$ cat src/rtl/if_sequencer.sv
// Fetch-stage controller: owns instruction memory, loads a program in IDLE,
// then streams it to decode over valid/ready with branch redirection and wrong-path flush.
module if_sequencer #(
  parameter int INST_CAP = 5,
  parameter int INST_LEN = 17,
  parameter int PC_W     = $clog2(INST_CAP) + 1
) (
  input  logic                clk,
  input  logic                rstn,
  input  logic                load_valid,
  input  logic [INST_LEN-1:0] load_data,
  output logic                load_ready,
  input  logic                start,
  input  logic                clear,
  input  logic                branch_valid,
  input  logic [PC_W-1:0]     branch_target,
  output logic                inst_valid,
  input  logic                inst_ready,
  output logic [INST_LEN-1:0] inst,
  output logic [PC_W-1:0]     inst_pc,
  output logic                busy,
  output logic                done
);

  // Handshakes: a word moves on a rising edge when valid && ready are both high;
  // the producer holds data stable while valid && !ready.
  localparam logic [1:0] S_IDLE = 2'd0;
  localparam logic [1:0] S_RUN  = 2'd1;
  localparam logic [1:0] S_DONE = 2'd2;

  localparam int            AW  = (INST_CAP > 1) ? $clog2(INST_CAP) : 1;
  localparam logic [PC_W-1:0] CAP = PC_W'(INST_CAP);
  localparam logic [PC_W-1:0] ONE = PC_W'(1);

  logic [INST_LEN-1:0] mem_q [INST_CAP];

  logic [1:0]          state_q, state_d;
  logic [PC_W-1:0]     wr_ptr_q, wr_ptr_d;
  logic [PC_W-1:0]     pc_q, pc_d;
  logic [PC_W-1:0]     prog_len_q, prog_len_d;
  logic [PC_W-1:0]     inst_pc_q, inst_pc_d;
  logic [INST_LEN-1:0] inst_q, inst_d;
  logic                inst_valid_q, inst_valid_d;
  logic                load_fire;
  logic                slot_free;

  assign load_ready = rstn && (state_q == S_IDLE) && (wr_ptr_q < CAP);
  assign load_fire  = load_valid && load_ready;
  assign slot_free  = !inst_valid_q || inst_ready;

  assign inst_valid = inst_valid_q;
  assign inst       = inst_q;
  assign inst_pc    = inst_pc_q;
  assign busy       = (state_q == S_RUN);
  assign done       = (state_q == S_DONE);

  always_ff @(posedge clk) begin
    if (load_fire) mem_q[wr_ptr_q[AW-1:0]] <= load_data;
  end

  always_comb begin
    state_d      = state_q;
    wr_ptr_d     = wr_ptr_q;
    pc_d         = pc_q;
    prog_len_d   = prog_len_q;
    inst_pc_d    = inst_pc_q;
    inst_d       = inst_q;
    inst_valid_d = inst_valid_q;
    case (state_q)
      S_IDLE: begin
        if (load_fire) wr_ptr_d = wr_ptr_q + ONE;
        // A word accepted alongside start belongs to the program being launched.
        if (start && (wr_ptr_d != '0)) begin
          prog_len_d = wr_ptr_d;
          pc_d       = '0;
          state_d    = S_RUN;
        end
      end
      S_RUN: begin
        if (branch_valid) begin
          inst_valid_d = 1'b0;
          // Out-of-program targets park pc at prog_len so the next free slot ends the run.
          pc_d = (branch_target >= prog_len_q) ? prog_len_q : branch_target;
        end else if (slot_free) begin
          if (pc_q < prog_len_q) begin
            inst_d       = mem_q[pc_q[AW-1:0]];
            inst_pc_d    = pc_q;
            inst_valid_d = 1'b1;
            pc_d         = pc_q + ONE;
          end else begin
            inst_valid_d = 1'b0;
            state_d      = S_DONE;
          end
        end
      end
      S_DONE: begin
        inst_valid_d = 1'b0;
        if (start) begin
          pc_d    = '0;
          state_d = S_RUN;
        end else if (clear) begin
          wr_ptr_d   = '0;
          prog_len_d = '0;
          state_d    = S_IDLE;
        end
      end
      default: begin
        inst_valid_d = 1'b0;
        state_d      = S_IDLE;
      end
    endcase
  end

  always_ff @(posedge clk or negedge rstn) begin
    if (!rstn) begin
      state_q      <= S_IDLE;
      wr_ptr_q     <= '0;
      pc_q         <= '0;
      prog_len_q   <= '0;
      inst_pc_q    <= '0;
      inst_q       <= '0;
      inst_valid_q <= 1'b0;
    end else begin
      state_q      <= state_d;
      wr_ptr_q     <= wr_ptr_d;
      pc_q         <= pc_d;
      prog_len_q   <= prog_len_d;
      inst_pc_q    <= inst_pc_d;
      inst_q       <= inst_d;
      inst_valid_q <= inst_valid_d;
    end
  end

endmodule

$ cat config.mk
export PLATFORM = ihp-sg13g2
export DESIGN_NAME = if_sequencer
export DESIGN_NICKNAME = d
export VERILOG_FILES = /design/src/rtl/if_sequencer.sv
export SDC_FILE = /design/constraint.sdc
export NUM_CORES = 1
export LEC_CHECK = 0
export BUFFER_PORTS_ARGS = -buffer_cell sg13g2_buf_2
export CORE_MARGIN = 35
export CORE_UTILIZATION = 50
export CTS_BUF_LIST = sg13g2_buf_4
export DETAILED_ROUTE_END_ITERATION = 7
export GPL_ROUTABILITY_DRIVEN = 0
export PLACE_DENSITY = 0.73
export SLEW_MARGIN = 25
export SYNTH_ARGS = -nofsm -noshare
export SYNTH_HDL_FRONTEND = slang
export SYNTH_SLANG_ARGS = --single-unit
$ cat constraint.sdc
create_clock -name clk -period 1.7 [get_ports clk]
set_input_delay 0 -clock clk [delete_from_list [all_inputs] [get_ports clk]]
set_output_delay 0 -clock clk [all_outputs]
set_load 0.01 [all_outputs]
==> impl_metrics.env, run 1 <==
export IMPL_skew_ps=16.0
export IMPL_r2r_cells=7
export IMPL_setup_viol=0
export IMPL_pre_cts_ws_ps=203
export IMPL_critPathLaunchType="flop"
export IMPL_cts_buffers=49
export IMPL_final_common_cell="mux2_1"
export IMPL_synth_compound_area_share_pct=3.94
export IMPL_fp_dieH_um=214
export IMPL_htree_levels=5
export IMPL_vias_per_cell=5.88
export IMPL_mostFrequentLayoutCells="mux2_1 (125), dfrbpq_1 (121), tiehi (85)"
export IMPL_rrSetupSlack_ps=130
export IMPL_synth_cells=420
export IMPL_drv_fanout=1
export IMPL_final_setup_tns_ps=0
export IMPL_whs_endpoint="prog_len_q[1]"
export IMPL_min_period_ps=1570
export IMPL_r2r_end="wr_ptr_q[2]"
export IMPL_crit_chain="nor2_2, and3_1, nand4_1, or2_1, and2_1, a21oi_1, dlygate4sd3_1"
export IMPL_cts_root_buf="buf_4"
export IMPL_worstHoldPathCells=5
export IMPL_hold_path_class="primary input to flop"
export IMPL_wirelength_um=18600
export IMPL_hpwl_um=14000
export IMPL_dr_wl_metal4_um=372
export IMPL_cts_tree="done"
export IMPL_worst_setup_path_end_kind="flop"
export IMPL_first_global_vias=4199
export IMPL_yosys_mux_area_fraction_pct=27.9
export IMPL_start_util_pct=51.8
export IMPL_num_vias=3816
export IMPL_layout_nets=672
export IMPL_path_depth=7
export IMPL_cap_violations=0
export IMPL_boundaryPins=53
export IMPL_wirelength_metal2_um=10100
export IMPL_final_core_util_pct=62.5
export IMPL_clk_pin_slew_worst_paths_ps=40
export IMPL_grt_usage_pct=5.49
export IMPL_die_w_um=214
export IMPL_core_um2=20100
export IMPL_fmax_mhz=637
export IMPL_slowest_delay_ps=370
export IMPL_cp_max_fo=4
export IMPL_hold_viol=0
export IMPL_synth_top_cell_area_share_pct=56.8
export IMPL_grt_pass1_wl_um=28900
export IMPL_r2r_start="state_q[0]"
export IMPL_timing_worst_setup_path_type="flop to flop"
export IMPL_slowest_stage="dlygate4sd3_1"
export IMPL_clk_latency_ps=380
export IMPL_worst_slew_pin_slew_ps=470
export IMPL_rsz0062_at_grt="false"
export IMPL_clockBufferDepth=3
export IMPL_num_rows=37
export IMPL_nFillCells=946
export IMPL_relSlewSlack_pct=81.3
export IMPL_synthSimpleGateAreaFrac_pct=6.34
export IMPL_synthTopCellsByArea="dfrbpq_1 (57%), mux2_1 (22%), mux4_1 (6.2%)"
export IMPL_synth_comb_area_leader="multiplexers"
export IMPL_drt_wirelength_per_cell_um=28.7
export IMPL_fin_crit_sh_pct=92.4
export IMPL_die_area_um2=46000
export IMPL_violations="max-fanout violations"
export IMPL_taps=0
export IMPL_postPlaceCellArea_um2=11400
export IMPL_drc=0
export IMPL_grt_max_degree=17
export IMPL_cts_sinks=121
export IMPL_ys_ff_latch=121
export IMPL_drive_above_1_share_pct=17.6
export IMPL_netlist_area_um2=10400
export IMPL_stdcell_area_um2=12600
export IMPL_diodes=0
export IMPL_powerDensity_nw_per_um2=763
export IMPL_synth_area_per_cell_um2=24.9
export IMPL_io_buffers=52
export IMPL_path_delay_family="simple AND/OR/NAND/NOR gates"
export IMPL_drt_iter0_drc=216
export IMPL_hp_start="load_valid"
export IMPL_setup_slack_ps=130
export IMPL_synth_cell_types=34
export IMPL_post_cts_resized=0
export IMPL_ys_warn_count=1
export IMPL_ir_drop_mv=4.48
export IMPL_yosysTopAreaCell="dfrbpq_1"
export IMPL_ant_nets=0
export IMPL_synth_xor_area_share_pct=0.417
export IMPL_arrival_ps=1840
export IMPL_wl_metal3_um=8150
export IMPL_seq_area_frac_synth_pct=56.8
export IMPL_antenna_found_initial=0
export IMPL_required_ps=1970
export IMPL_syn_to_final_growth_pct=20.7
export IMPL_path_buf_inv=1
export IMPL_grt_overflow=0
export IMPL_leakage_nw=557
export IMPL_drt_first_pass_iters=4
export IMPL_drv_slew=0
export IMPL_status="finished, violations left"
[through the flow]
| step | instances | power (mW) | hold slack (ps) |
|---|---|---|---|
| after floorplan | 504 | 7.16 | 71.9 |
| after global placement | 566 | 7.69 | 168 |
| after detailed placement | 566 | 7.76 | 172 |
| after CTS | 649 | 9.64 | 2.07 |
| after global routing | 649 | 10.0 | 25.1 |
| final | 649 | 9.61 | 23.3 |
[Yosys cell counts (all sizes together)]
library cell	count
a21o	5
a21oi	14
a221oi	1
a22oi	4
and2	3
and3	2
buf	27
dfrbpq	121
inv	12
mux2	125
mux4	17
nand2	14
nand2b	11
nand3	4
nand3b	3
nand4	5
nor2	13
nor2b	7
nor3	3
nor4	4
o21ai	18
or2	3
tiehi	1
xnor2	2
xor2	1
[worst register-to-register path, stage by stage (launching register included)]
cell,delay (ps)
dfrbpq_1,210
nor2_2,80
and3_1,140
nand4_1,240
or2_1,200
and2_1,130
a21oi_1,70
dlygate4sd3_1,370
[sequential cells by signal (all words and copies together), names as in the netlist]
signal and cells:
inst 17, inst_valid 1, mem_q 85, inst_pc 4, prog_len_q 4, state_q 2, pc_q 4, wr_ptr_q 4
[layout make-up]
class	count	area (µm²)	area share (%)
timing repair buffer	116	1200	9.52
tie	85	617	4.90
clock buffer	49	711	5.65
inverter	12	67.1	0.533
clock inverter	7	38.1	0.303
multi-input combinational	259	4030	32.0
sequential	121	5930	47.1
[metal layers]
layer | share of wire, % | track usage [%] | vias to the layer above
Metal1 | - | - | 1996
Metal2 | 54 | 13.6 | 1731
Metal3 | 44 | 8.81 | 89
Metal4 | 2.0 | 0 | 0
Metal5 | 0 | 0 | -
[power by group]
group | total [mW] | switching (mW) | internal (mW)
Sequential | 5.43 | 0.347 | 5.09
Combinational | 2.34 | 0.968 | 1.38
Clock | 1.83 | 0.771 | 1.06
Total | 9.61 | 2.09 | 7.52
[how the worst max path moves through the flow]
stage	to	slack, ps	from
global placement	inst[5]	220	prog_len_q[2]
global route	wr_ptr_q[2]	30	state_q[0]
finish	wr_ptr_q[2]	130	state_q[0]
CTS	wr_ptr_q[2]	170	state_q[0]
floorplan	mem_q[1][10]	560	state_q[1]
detailed placement	inst[2]	200	prog_len_q[2]
[what timing repair did]
| action | in CTS | in global routing |
|---|---|---|
| hold endpoints to repair | 99 | 0 |
| hold buffers | 27 | 0 |
| setup buffers | 0 | 0 |
[cells by family after synthesis]
kind of cell / count (synthesis)
xor gates and xnor gates: 3
buffers and inverters: 39
AOI/OAI and AO/OA: 42
and+or+nand+nor: 72
muxes: 142
DFF: 121
other: 1
Power figures use the tool's default switching activity.
==> inputs of run 2 (changes only) <==
Settings changed: BUFFER_PORTS_ARGS -buffer_cell sg13g2_buf_2 to -buffer_cell sg13g2_buf_4.
==> impl_metrics.env, run 2 (synthesized netlist as in run 1, its figures left out) <==
export IMPL_vias_per_cell=5.82
export IMPL_hold_path_class="primary input to flop"
export IMPL_timing_worst_setup_path_type="flop to flop"
export IMPL_critPathLaunchType="flop"
export IMPL_hpwl_um=13700
export IMPL_topRoutingLayerUsed="Metal4"
export IMPL_mostFrequentLayoutCells="mux2_1 (125), dfrbpq_1 (121), buf_4 (102)"
export IMPL_antenna_found_initial=0
export IMPL_drc=0
export IMPL_leakage_nw=551
export IMPL_fin_crit_sh_pct=92.5
export IMPL_io_buffers=52
export IMPL_switching_share_pct=21.2
export IMPL_cts_hold_buf=26
export IMPL_relSlewSlack_pct=82.3
export IMPL_hold_viol=0
export IMPL_grt_max_degree=17
export IMPL_die_w_um=214
export IMPL_ant_nets=0
export IMPL_cap_violations=0
export IMPL_post_cts_setup_buffers=0
export IMPL_path_buf_inv=1
export IMPL_core_um2=20100
export IMPL_grt_pass1_wl_um=27800
export IMPL_cts_root_buf="buf_4"
export IMPL_drt_first_pass_iters=4
export IMPL_clockBufferDepth=3
export IMPL_cts_buffers=49
export IMPL_ir_drop_mv=10.6
export IMPL_rsz0062_at_grt="false"
export IMPL_first_global_vias=4081
export IMPL_setup_viol=0
export IMPL_p_seq_share_pct=56.5
export IMPL_cts_sinks=121
export IMPL_htree_levels=5
export IMPL_status="finished, violations left"
export IMPL_wirelength_um=18200
export IMPL_wirelength_metal2_um=9770
export IMPL_cp_max_fo=5
export IMPL_slowest_stage="nor4_1"
export IMPL_required_ps=1960
export IMPL_p_sw_mw=2.04
export IMPL_drv_fanout=1
export IMPL_clk_latency_ps=380
export IMPL_drive_above_1_share_pct=17.7
export IMPL_taps=0
export IMPL_die_area_um2=46000
export IMPL_worst_setup_path_end_kind="flop"
export IMPL_final_setup_tns_ps=0
export IMPL_layout_nets=671
export IMPL_dr_wl_metal4_um=267
export IMPL_diodes=0
export IMPL_clockPowerShare_pct=18.7
export IMPL_clk_pin_slew_worst_paths_ps=40
export IMPL_start_util_pct=51.8
export IMPL_drv_slew=0
export IMPL_grt_overflow=0
export IMPL_p_comb_share_pct=24.8
export IMPL_crit_chain="nor2_2, nand4_1, nor4_1, buf_1, mux2_1"
export IMPL_cts_tree="done"
export IMPL_p_int_mw=7.61
export IMPL_arrival_ps=1830
export IMPL_largest_reg_flops=85
export IMPL_path_delay_family="simple AND/OR/NAND/NOR gates"
export IMPL_num_rows=37
export IMPL_num_vias=3774
export IMPL_skew_ps=10.9
export IMPL_final_core_util_pct=63.9
export IMPL_wl_metal3_um=8110
export IMPL_drt_iter0_drc=117
export IMPL_fmax_mhz=636
export IMPL_drt_wirelength_per_cell_um=28.0
export IMPL_post_cts_resized=0
export IMPL_fp_dieH_um=214
export IMPL_powerDensity_nw_per_um2=750
export IMPL_grt_usage_pct=5.30
export IMPL_slowest_delay_ps=420
export IMPL_final_common_cell="mux2_1"
export IMPL_worst_slew_pin_slew_ps=444
export IMPL_syn_to_final_growth_pct=23.2
export IMPL_violations="max-fanout violations"
export IMPL_min_period_ps=1570
export IMPL_boundaryPins=53
==> run 2: cell count changes in the layout (fill, tap and decap cells not counted), sizes merged <==
| cell | change |
|---|---|
| dlygate4sd3 | -1 |
==> run 2: power by group through the flow <==
stage	registers, mW	logic, mW	clock network, mW
final	5.45	2.39	1.81
after global routing	5.53	2.59	1.97
after CTS	5.46	2.41	1.82
after detailed placement	5.50	2.34	0
after global placement	5.48	2.30	0
after floorplan	5.36	1.80	0
==> run 2: worst paths after layout <==
kind	start	to	slack, ps	cells after the start
max	state_q[0]	mem_q[2][1]	130	5
min	branch_target[1]	pc_q[1]	10	4
max reg2reg	state_q[0]	mem_q[2][1]	130	5
min reg2reg	mem_q[4][5]	mem_q[4][5]	320	1
max in group asynchronous	rstn	inst[6]	960	4
min in group asynchronous	rstn	wr_ptr_q[2]	180	2
==> run 2: per-layer routing <==
| metal | GRT usage, % | vias to the layer above |
|---|---|---|
| Metal2 | 13.0 | 1716 |
| Metal1 | - | 1997 |
| Metal5 | 0 | - |
| Metal4 | 0 | 0 |
| Metal3 | 8.63 | 61 |
==> run 2: area by class of cell <==
| type | count | area (µm²) |
|---|---|---|
| multi-input cells | 259 | 4030 |
| tie cells | 85 | 617 |
| inverters | 12 | 67.1 |
| clock inverters | 7 | 38.1 |
| flip-flops and latches | 121 | 5930 |
| repair buffers | 115 | 1470 |
| fillers | 910 | 7280 |
| clock buffers | 49 | 711 |
==> run 2: metrics by stage <==
stage | power [mW] | area [µm²] | setup WS, ps | hold slack, ps | cells
detailed placement | 7.84 | 11700 | 157 | 165 | 566
global route | 10.1 | 12900 | 50.6 | 0.285 | 648
floorplan | 7.16 | 11000 | 558 | 71.9 | 504
global placement | 7.78 | 11700 | 234 | 163 | 566
CTS | 9.70 | 12900 | 124 | 6.77 | 648
finish | 9.65 | 12900 | 127 | 12.5 | 648
==> run 2: worst register-to-register path, stage delays in order, from the launching register on <==
cell and delay, ps:
dfrbpq_1 210, nor2_2 80, nand4_1 240, nor4_1 420
buf_1 280, mux2_1 210
